==> src/rtl/mem_access_stage.sv <==
// mem_access_stage
// Pipeline MEM stage between the EX/MEM boundary and a byte-addressed data
// Memory. It drives the Memory write/read/mask ports, checks access size,
// alignment and range, extends load data, and registers the result into a
// single-entry MEM/WB register with valid/ready handshakes on both sides.
// The first access fault is latched in a sticky fault register.
//
// Ports:
//   clk, rst                  clock, synchronous active-low reset
//   inValid/inReady           EX/MEM handshake
//   inMemRead, inMemWrite     load / store request
//   inSize, inSigned          access size (00 b, 01 h, 10 w, 11 reserved), sign-extend
//   inAddr, inStoreData       effective address (or ALU result), store data
//   inRd, inRegWrite          writeback destination and enable
//   mem*                      to/from the attached Memory
//   outValid/outReady         MEM/WB handshake
//   outResult, outRd, outRegWrite  registered result
//   fault*                    sticky fault record, faultClear clears it
module mem_access_stage #(
    parameter int arg_addrWidth = 13
) (
    input  logic                     clk,
    input  logic                     rst,
    input  logic                     inValid,
    output logic                     inReady,
    input  logic                     inMemRead,
    input  logic                     inMemWrite,
    input  logic [1:0]               inSize,
    input  logic                     inSigned,
    input  logic [31:0]              inAddr,
    input  logic [31:0]              inStoreData,
    input  logic [4:0]               inRd,
    input  logic                     inRegWrite,
    output logic                     memWriteEn,
    output logic [3:0]               memMask,
    output logic [arg_addrWidth-1:0] memWriteAddr,
    output logic [arg_addrWidth-1:0] memReadAddr,
    output logic [31:0]              memWriteData,
    input  logic [31:0]              memReadData,
    output logic                     outValid,
    input  logic                     outReady,
    output logic [31:0]              outResult,
    output logic [4:0]               outRd,
    output logic                     outRegWrite,
    output logic                     faultValid,
    output logic [31:0]              faultAddr,
    output logic                     faultIsStore,
    output logic [1:0]               faultCause,
    input  logic                     faultClear
);

    localparam logic [1:0] CAUSE_MISALIGN = 2'b00;
    localparam logic [1:0] CAUSE_RANGE    = 2'b01;
    localparam logic [1:0] CAUSE_SIZE     = 2'b10;
    localparam logic [1:0] CAUSE_RDWR     = 2'b11;

    // One past the last byte address of the Memory.
    localparam logic [32:0] MEM_BYTES = 33'd1 << arg_addrWidth;

    logic        accept;
    logic        is_mem;
    logic [2:0]  nbytes;
    logic [32:0] limit;
    logic        acc_fault;
    logic [1:0]  cause;
    logic [31:0] load_data;

    // A stage in reset never accepts, which also blocks any store.
    assign inReady = rst && (!outValid || outReady);
    assign accept  = inValid && inReady;
    assign is_mem  = inMemRead || inMemWrite;

    always_comb begin
        case (inSize)
            2'b00:   nbytes = 3'd1;
            2'b01:   nbytes = 3'd2;
            default: nbytes = 3'd4;
        endcase
    end

    // Lowest start address whose last byte falls outside memory; compared
    // on 33 bits so large 32-bit addresses cannot wrap.
    assign limit = MEM_BYTES - {30'd0, nbytes} + 33'd1;

    // Fault causes in priority order; non-memory ops never fault.
    always_comb begin
        acc_fault = 1'b0;
        cause     = CAUSE_MISALIGN;
        if (is_mem) begin
            if (inMemRead && inMemWrite) begin
                acc_fault = 1'b1;
                cause     = CAUSE_RDWR;
            end else if (inSize == 2'b11) begin
                acc_fault = 1'b1;
                cause     = CAUSE_SIZE;
            end else if ((inSize == 2'b01 && inAddr[0]) ||
                         (inSize == 2'b10 && inAddr[1:0] != 2'b00)) begin
                acc_fault = 1'b1;
                cause     = CAUSE_MISALIGN;
            end else if ({1'b0, inAddr} >= limit) begin
                acc_fault = 1'b1;
                cause     = CAUSE_RANGE;
            end
        end
    end

    always_comb begin
        memMask = 4'b0000;
        if (is_mem && !acc_fault) begin
            case (inSize)
                2'b00:   memMask = 4'b0001;
                2'b01:   memMask = 4'b0011;
                2'b10:   memMask = 4'b1111;
                default: memMask = 4'b0000;
            endcase
        end
    end

    assign memWriteEn   = accept && inMemWrite && !acc_fault;
    assign memWriteAddr = inAddr[arg_addrWidth-1:0];
    assign memReadAddr  = inAddr[arg_addrWidth-1:0];
    // Memory places bytes big-endian itself, so data goes out right-justified.
    assign memWriteData = inStoreData;

    // Read data arrives zero-filled, so only the signed case needs work.
    always_comb begin
        load_data = memReadData;
        if (inSigned) begin
            case (inSize)
                2'b00:   load_data = {{24{memReadData[7]}}, memReadData[7:0]};
                2'b01:   load_data = {{16{memReadData[15]}}, memReadData[15:0]};
                default: load_data = memReadData;
            endcase
        end
    end

    // MEM/WB register: a faulting op is consumed but leaves no beat behind.
    always_ff @(posedge clk) begin
        if (!rst) begin
            outValid    <= 1'b0;
            outResult   <= '0;
            outRd       <= '0;
            outRegWrite <= 1'b0;
        end else if (accept && !acc_fault) begin
            outValid    <= 1'b1;
            outResult   <= inMemRead ? load_data : inAddr;
            outRd       <= inRd;
            outRegWrite <= inRegWrite;
        end else if (outReady) begin
            outValid    <= 1'b0;
        end
    end

    // Sticky fault: first fault wins unless a clear arrives in the same
    // cycle, in which case the new fault is taken. A bare clear only drops
    // the valid flag and keeps the record.
    always_ff @(posedge clk) begin
        if (!rst) begin
            faultValid   <= 1'b0;
            faultAddr    <= '0;
            faultIsStore <= 1'b0;
            faultCause   <= CAUSE_MISALIGN;
        end else if (faultClear || (accept && acc_fault && !faultValid)) begin
            faultValid <= accept && acc_fault;
            if (accept && acc_fault) begin
                faultAddr    <= inAddr;
                faultIsStore <= inMemWrite;
                faultCause   <= cause;
            end
        end
    end

endmodule

==> config.mk <==
export PLATFORM = asap7
export DESIGN_NAME = mem_access_stage
export DESIGN_NICKNAME = d
export VERILOG_FILES = /design/src/rtl/mem_access_stage.sv
export SDC_FILE = /design/constraint.sdc
export NUM_CORES = 1
export LEC_CHECK = 0
export BUFFER_PORTS_ARGS = -buffer_cell BUFx2_ASAP7_75t_R
export CAP_MARGIN = 20
export CORE_MARGIN = 3
export CORE_UTILIZATION = 51
export CORNER = BC
export CTS_CLUSTER_DIAMETER = 8
export CTS_CLUSTER_SIZE = 40
export DETAILED_ROUTE_END_ITERATION = 8
export MAX_ROUTING_LAYER = M5
export PLACE_DENSITY_LB_ADDON = 0.05
export SETUP_SLACK_MARGIN = 20.0
export SLEW_MARGIN = 20
export SYNTH_ARGS = -nofsm -noshare
export SYNTH_HDL_FRONTEND = slang
export SYNTH_SLANG_ARGS = --single-unit
==> constraint.sdc <==
# times in ps, capacitances in fF
create_clock -name clk -period 470 [get_ports clk]
set_clock_uncertainty 20 [all_clocks]
set_input_delay 0 -clock clk [delete_from_list [all_inputs] [get_ports clk]]
set_output_delay 0 -clock clk [all_outputs]
set_load 10 [all_outputs]
-- After elaboration in Yosys (flattened, before gate mapping)
Index checks and enable logic that the tools add are counted.
Widths: inputs -> output; s select.
- eq/ne operators: 3
- reduce and logical (&&, ||, !) cells: 22
- $add $sub $neg: 2
- $lt $le $gt $ge: 1
- muxes and demuxes: 18
- operator list (operator ; number):
    $mux 32 ; 2
    $pmux 32 s2 ; 1
    $ge 32x33->1 ; 1
    $add 15x2->16 const B ; 1
    $sub 14x3->15 const A ; 1
    $pmux 4 s3 ; 1
    $logic_and 1x1->1 ; 11
    $mux 1 ; 9
    $mux 2 ; 3
    $pmux 3 s2 ; 1
    $eq 2x2->1 const B ; 2
    $logic_or 1x1->1 ; 4
    $mux 4 ; 1
    $reduce_bool 2->1 ; 2
    $logic_not 1->1 ; 3
    $eq 2x1->1 const B ; 1
    $logic_not 2->1 ; 1
    $reduce_and 2->1 ; 1
- input port bits: 112
- register bits after elaboration: 75
- output and inout bits: 139
- logic and storage cells: 54

-- Longest topological paths before layout
Gate-level depths: netlist (run 1).
- word-level depth: 14
- depth in mapped cells: 11
- gate-level depth less buffers: 7

-- Worst setup path before layout (run 1)
OpenSTA, ideal clock, no wires.
- path type: input-to-output
- start: in inAddr[22]
- end: out memMask[3]
- required time: 450.0 ps
- path buffers: 1
- slack: 227.0 ps
- arrival: 223.0 ps
- stages on the path: 7
- cell sequence: OR4x1 OR5x1 OR3x2 NOR2x1 AND4x2 AND3x1 BUFx2
- word-level cells in the longest chain between the ends: 9
- RTL lines (item ; RTL line ; text):
    start: declaration ; 30 ; input logic [31:0] inAddr,
    $ge 32x33->1 ; 100 ; end else if ({1'b0, inAddr} >= limit) begin
    $mux 1 ; 100 ;
    $mux 1 ; 96 ; end else if ((inSize == 2'b01 && inAddr[0]) ||
    $mux 1 ; 93 ; end else if (inSize == 2'b11) begin
    $mux 1 ; 90 ; if (inMemRead && inMemWrite) begin
    $mux 1 ; 89 ; if (is_mem) begin
    $logic_not 1->1 ; 109 ; if (is_mem && !acc_fault) begin
    $logic_and 1x1->1 ; 109 ;
    $mux 4 ; 109 ;
    end: declaration ; 35 ; output logic [3:0] memMask,
No other way between the ends.

-- Worst setup path in the final report (run 1)
- start: reg outValid
- end: reg faultAddr[19]
- word-level cells in the longest chain between the ends: 8
- RTL lines (item ; RTL line ; text):
    start: declaration ; 40 ; output logic outValid,
    start signal: assignment ; 140 ; outValid <= 1'b0;
    start signal: assignment ; 145 ; outValid <= 1'b1;
    start signal: assignment ; 150 ; outValid <= 1'b0;
    $logic_not 1->1 (*) ; 69 ; assign inReady = rst && (!outValid || outReady);
    $logic_or 1x1->1 (*) ; 69 ;
    $logic_and 1x1->1 (*) ; 69 ;
    $logic_and 1x1->1 (*) ; 70 ; assign accept = inValid && inReady;
    $logic_and 1x1->1 (*) ; 163, 165 ;
    $logic_and 1x1->1 ; 163 ; end else if (faultClear || (accept && acc_fault && !faultValid)) begin
    $logic_or 1x1->1 ; 163 ;
    $reduce_and 2->1 (no line) (*) ; - ;
    end signal: assignment ; 166 ; faultAddr <= inAddr;
    end: declaration ; 46 ; output logic [31:0] faultAddr,
Mark *: on every way between the ends. The rest lies on a longest branch, timed or not.
A chain may end at the register's enable or synchronous reset.

==> results of run 1 <==
## area by class of cell
cell class | instances | area [sq um]
Multi-Input combinational cell | 310 | 30.68
Timing Repair Buffer | 484 | 35.33
Inverter | 86 | 3.762
Tap cell | 80 | 2.333
Fill cell | 602 | 25.53
Clock buffer | 15 | 1.808
Sequential cell | 75 | 21.87
## cell families after synthesis
logic type             Yosys count
XOR/XNOR                         1
buffers and inverters          186
flip-flops                      75
AND/OR/NAND/NOR                105
AO/OA/AOI/OAI                  204
## report_power, final
part           total (uW)  leakage (uW)  internal (uW)  switching (uW)
combinational         274        0.0472            116             158
sequential            261        0.0123            257            3.88
clock                 178       0.00145           92.1            86.2
## cell usage in the layout (no fill, tap or decap), types with 2 or more instances in the layout
| cell | Yosys | routed |
|---|---|---|
| DFFHQNx1 | 75 | 75 |
| OR3x1 | 3 | 3 |
| INVx1 | 86 | 86 |
| NOR3x1 | 2 | 2 |
| AND4x1 | 3 | 3 |
| AND3x1 | 28 | 28 |
| OR3x2 | 2 | 2 |
| OA211x2 | 51 | 51 |
| NAND2x2 | 2 | 2 |
| AOI21x1 | 3 | 3 |
| BUFx12 | 0 | 2 |
| BUFx4 | 1 | 9 |
| OA21x2 | 24 | 24 |
| BUFx2 | 88 | 482 |
| BUFx3 | 2 | 3 |
| AND2x2 | 43 | 43 |
| OR2x2 | 4 | 4 |
| BUFx4f | 0 | 3 |
| NOR2x1 | 4 | 4 |
| AO21x2 | 12 | 12 |
| AO21x1 | 104 | 104 |
| NAND2x1 | 3 | 3 |
| OR4x1 | 4 | 4 |
| OR5x1 | 2 | 2 |
| OAI21x1 | 3 | 3 |
| AOI211x1 | 2 | 2 |
## routing by layer
| metal | global-route usage (%) | share of wire (%) |
|---|---|---|
| M7 | - | 0 |
| M6 | - | 0 |
| M5 | 4.111 | 6.5 |
| M4 | 5.623 | 20 |
| M3 | 15.58 | 42 |
| M2 | 16.72 | 31 |
## metrics by stage
step,hold slack (ps),area (sq um),worst slack (ps),power (uW),util [%]
floorplan,-9.367,64.63,227.0,449.6,-
CTS,-25.84,85.35,119.3,661.2,70.36
global route,-0.1994,95.78,104.7,728.3,78.95
finish,0.7410,95.78,113.9,713.6,78.95
detailed placement,-19.76,72.46,121.6,462.7,59.74
global placement,-19.76,72.46,124.1,462.2,59.74
## state kept, by name, indices dropped and copies added (netlist names)
signal	cells
faultAddr	32
outResult	32
outRegWrite	1
outRd	5
faultValid	1
faultCause	2
faultIsStore	1
outValid	1
## path summary, 6_finish.rpt
check                           slack [ps]  cells after the start            end     startpoint
worst max-delay path                   114                      8  faultAddr[19]       outValid
worst min-delay path                   0.7                      3     faultValid            rst
worst max register to register         114                      8  faultAddr[19]       outValid
worst min register to register          21                      1  faultCause[0]  faultCause[0]
## critical path, cell delays in order, from the launching register on
cell and delay [ps]:
DFFHQNx1 41, OR2x2 19, AND3x1 18, BUFx3 39
OA21x2 24, OA31x2 61, NAND2x2 58, OA211x2 41
BUFx2 15
==> flow_summary.json, run 1 <==
{
  "critPathMaxFanout": 42,
  "hold_class": "in -> reg",
  "async_reset_ff_share_pct": 0,
  "grt_pass1_wl_mm": 3.217,
  "synth_comb_area_leader": "compound AO/OA/AOI/OAI gates",
  "place_hpwl_mm": 1.530,
  "cts_buffers": 9,
  "yosysSeqAreaShare_pct": 33.84,
  "die-area_sq_um": 297.8,
  "final_nets": 1078,
  "wl_mm": 2.625,
  "synth_fa_ha_area_share_pct": 0,
  "synthTopCellsByCount": "AO21x1 (104), BUFx2 (88), INVx1 (86), DFFHQNx1 (75), OA211x2 (51)",
  "wl_m3_mm": 1.112,
  "p_leak_uw": 0.06093,
  "outcome": "finished clean",
  "synth.top_cell.area_share_pct": 33.84,
  "syn_nets": 683,
  "synth_seq_cells": 75,
  "die_h_um": 17.26,
  "synthTopCellsByArea": "DFFHQNx1 (34%), AO21x1 (14%), BUFx2 (9.9%)",
  "stdcell_count": 1050,
  "p_per_area_mw_per_mm2": 7451,
  "cts_buffer_depth": 2,
  "place_congestion": 0.6043,
  "drive_above_1_share_pct": 66.70,
  "yosysWarnings": 1,
  "numClockSinks": 75,
  "via_per_inst": 6.540,
  "fmax_mhz": 2808,
  "required_ps": 496,
  "synthCells": 571,
  "tns_ps": 0,
  "post-route-min-period_ps": 356.1,
  "core_area_sq_um": 121.3,
  "cts_hold_buf": 152,
  "setup.worst_path.start_class": "flip-flop",
  "placementRows": 40,
  "vdd.ir_drop.worst_mv": 4.758,
  "grt_overflow_total": 0,
  "synth-simple-area-share_pct": 15.27,
  "syn_area_sq_um": 64.63,
  "htreeDepth": 3,
  "period_share_pct": 75.77,
  "synth_xor_area_share_pct": 0.2481,
  "grt_max_degree": 76,
  "wl_per_cell_um": 2.500,
  "die_w_um": 17.26,
  "vias": 6867,
  "synth_top_area_cell": "DFFHQNx1",
  "start_util_pct": 53.28,
  "drtIter0Drc": 185,
  "maxCapViolations": 0,
  "yosysMostFrequentCell": "AO21x1",
  "ioPinCount": 251,
  "cts.repair.resized": 0,
  "io_buffers": 186,
  "drt_pass1_iterations": 4,
  "drt.antenna.violating_nets": 0,
  "tritoncts": "done",
  "slew_viol_final": 0,
  "dp.cells": 740,
  "synth_cell_type_count": 38,
  "crit_type": "reg -> reg",
  "cts-root-buf": "BUFx4",
  "syn_to_final_growth_pct": 48.18,
  "m4_length_um": 526,
  "worst_pin_slew_ps": 127.0,
  "avgSynthCellArea_sq_um": 0.1132,
  "setup_viol": 0,
  "hold_violations": 0,
  "diodes": 0,
  "clk_latency_ps": 48,
  "ys.flop_type": "DFFHQNx1",
  "wirelength_m2_um": 814,
  "grt.total_usage_pct": 11.09,
  "endpoint_kind": "flip-flop",
  "clk_pin_slew_ps": 18,
  "grt_pass1_vias": 5758,
  "slew_headroom_pct": 60.30,
  "grt_setup_unrepaired": "no",
  "drc": 0,
  "crit_arrival_ps": 382,
  "cts_setup_buffers": 0,
  "synth_compound_gate_area_share_pct": 31.94
}
Power figures use the tool's default switching activity.
==> run 2, diff against run 1 <==
ABC_AREA = 1   (was default)
CORE_UTILIZATION = 45   (was 51)
clock period = 286 ps   (was 470 ps; I/O delays follow)
==> run 2 against run 1 <==
Largest power group unchanged; sequential cell count unchanged; global-route usage decreased by 0.81 points; via count increased by 7.6%; design area increased by 17%; non-clock buffer count increased by 52; critical endpoint is now memWriteEn; sequential share of layout area decreased by 3.2 points.
==> flow_summary.json, run 2 <==
{
  "diodes": 0,
  "yosysSeqAreaShare_pct": 29.18,
  "post-route-min-period_ps": 256.6,
  "regArea_sq_um": 21.87,
  "place_congestion": 0.6186,
  "maxCapViolations": 0,
  "setup.worst_path.start_class": "input port",
  "nFillCells": 899,
  "core_area_sq_um": 159.6,
  "crit_start": "inAddr[13]",
  "placementRows": 46,
  "async_reset_ff_share_pct": 0,
  "outcome": "finished clean",
  "crit_arrival_ps": 237,
  "clk_latency_ps": 47,
  "die_h_um": 18.91,
  "final_nets": 1240,
  "syn_to_final_growth_pct": 48.88,
  "period_share_pct": 89.72,
  "placed_area_sq_um": 85.37,
  "final_area_sq_um": 111.6,
  "grt_setup_unrepaired": "no",
  "tritoncts": "done",
  "slew_viol_final": 0,
  "io_buffers": 186,
  "place_hpwl_mm": 1.806,
  "start_util_pct": 46.96,
  "dp.cells": 873,
  "cts_buffer_depth": 2,
  "avgSynthCellArea_sq_um": 0.1101,
  "final_cell_mix": "BUFx2 (523), INVx1 (132), NOR2x1 (77), DFFHQNx1 (75), AO21x1 (65)",
  "hold_class": "in -> reg",
  "synthCells": 681,
  "vdd.ir_drop.worst_mv": 3.456,
  "drt.antenna.violating_nets": 0,
  "syn_nets": 793,
  "p_leak_uw": 0.06795,
  "slew_headroom_pct": 35.48,
  "cts_buffers": 9,
  "p_per_area_mw_per_mm2": 10210,
  "drc": 0,
  "ys.flop_type": "DFFHQNx1",
  "synth_top_area_cell": "DFFHQNx1",
  "cts-root-buf": "BUFx4",
  "stdcell_count": 1224,
  "yosysWarnings": 1,
  "synth_cell_type_count": 21,
  "fmax_mhz": 3897,
  "reg.largest.list": "faultAddr: 32 flops, outResult: 32 flops, outRd: 5 flops",
  "critPathMaxFanout": 22,
  "syn_area_sq_um": 74.96,
  "holdWs_ps": 0.7081,
  "drive_above_1_share_pct": 51.15,
  "grt_max_degree": 49,
  "min_from": "faultClear",
  "required_ps": 266,
  "die-area_sq_um": 357.4,
  "cts_setup_buffers": 0,
  "numClockSinks": 75,
  "reg2reg_from": "outValid",
  "vias": 7388,
  "grt_pass1_vias": 6368,
  "mostFrequentLayoutCell": "BUFx2",
  "worst_pin_slew_ps": 206.5,
  "yosysMostFrequentCell": "INVx1",
  "synth.top_cell.area_share_pct": 29.18,
  "synthTopCellsByArea": "DFFHQNx1 (29%), NOR2x1 (9.0%), BUFx2 (8.8%)",
  "grt.total_usage_pct": 10.28,
  "crit_type": "in -> out",
  "via_per_inst": 6.036,
  "die_w_um": 18.91,
  "endpoint_kind": "output pin",
  "multiInputGateArea_sq_um": 39.67,
  "grt_overflow_total": 0,
  "wl_mm": 2.704,
  "tns_ps": 0,
  "htreeDepth": 3,
  "synth_seq_cells": 75,
  "grt_pass1_wl_mm": 3.591,
  "drt_pass1_iterations": 4,
  "wl_per_cell_um": 2.209,
  "synthTopCellsByCount": "INVx1 (134), BUFx2 (90), NOR2x1 (77), DFFHQNx1 (75), AO21x1 (65)",
  "drtIter0Drc": 101,
  "setup_viol": 0,
  "clk_pin_slew_ps": 18,
  "ioPinCount": 251,
  "hold_violations": 0
}
run 2: cell count changes after synthesis, sizes merged, moves of 38 or more:
cell | before | now
NAND3 | 1 | 39
INV | 86 | 136
AO21 | 116 | 65
AOI21 | 3 | 48
OA211 | 51 | 0
OAI21 | 3 | 45
NOR2 | 5 | 79
run 2: cell type report:
cell class                      count  share of cell area (%)
Inverter                          136                   5.383
Timing Repair Buffer              536                   35.54
Multi-Input combinational cell    370                   35.55
Tap cell                           92                   2.404
Clock buffer                       12                   1.307
Clock inverter                      3                  0.2221
Sequential cell                    75                   19.60
run 2: critical path: stages:
cell,delay [ps]
BUFx2,11
BUFx2,17
BUFx2,18
INVx1,14
NOR2x1,12
OAI21x1,11
NOR2x1,10
NAND2x1,9
NAND2x1,8
NOR2x1,13
NAND2x1,12
OAI21x1,20
BUFx4f,28
AND3x1,22
BUFx2,26
run 2: metal layers:
metal	wire, um	track usage [%]
M4	361	4.101
M3	1137	13.84
M6	0	-
M7	0	-
M5	210	4.737
M2	995	16.36
run 2: timing repair:
item,in CTS,in global routing
setup endpoints to repair,0,1
hold buffers,178,158
gates resized for setup,0,1
endpoints found under the hold margin,107,96
run 2: final timing paths:
kind	to	slack [ps]	cells past startpoint
setup reg to reg	faultIsStore	47	10
hold reg to reg	faultCause[0]	25	3
setup / recovery	memWriteEn	29	15
hold / removal	faultCause[0]	0.7	6
run 2: power by group:
group	leakage (uW)	total [uW]	internal, uW	switching [uW]
Combinational	0.0543	438	169	268
Clock	0.00136	278	133	145
Sequential	0.0123	423	416	6.89
Total	0.0679	1140	718	421
run 2: logic make-up after synthesis:
family	after synthesis	share of synthesized area [%]
buffers and inverters	236	17.90
AO/OA/AOI/OAI	187	27.15
AND/OR/NAND/NOR	183	25.77
flip-flops	75	29.18
run 2: per-stage QoR:
stage / util (%) / total power (uW) / setup WS (ps)
after global routing: 69.91 / 1168 / 22.10
after floorplan: - / 712.0 / 35.40
after global placement: 53.48 / 742.6 / 22.73
final: 69.91 / 1139 / 29.40
after detailed placement: 53.48 / 743.8 / 15.62
after CTS: 62.68 / 1057 / 27.77
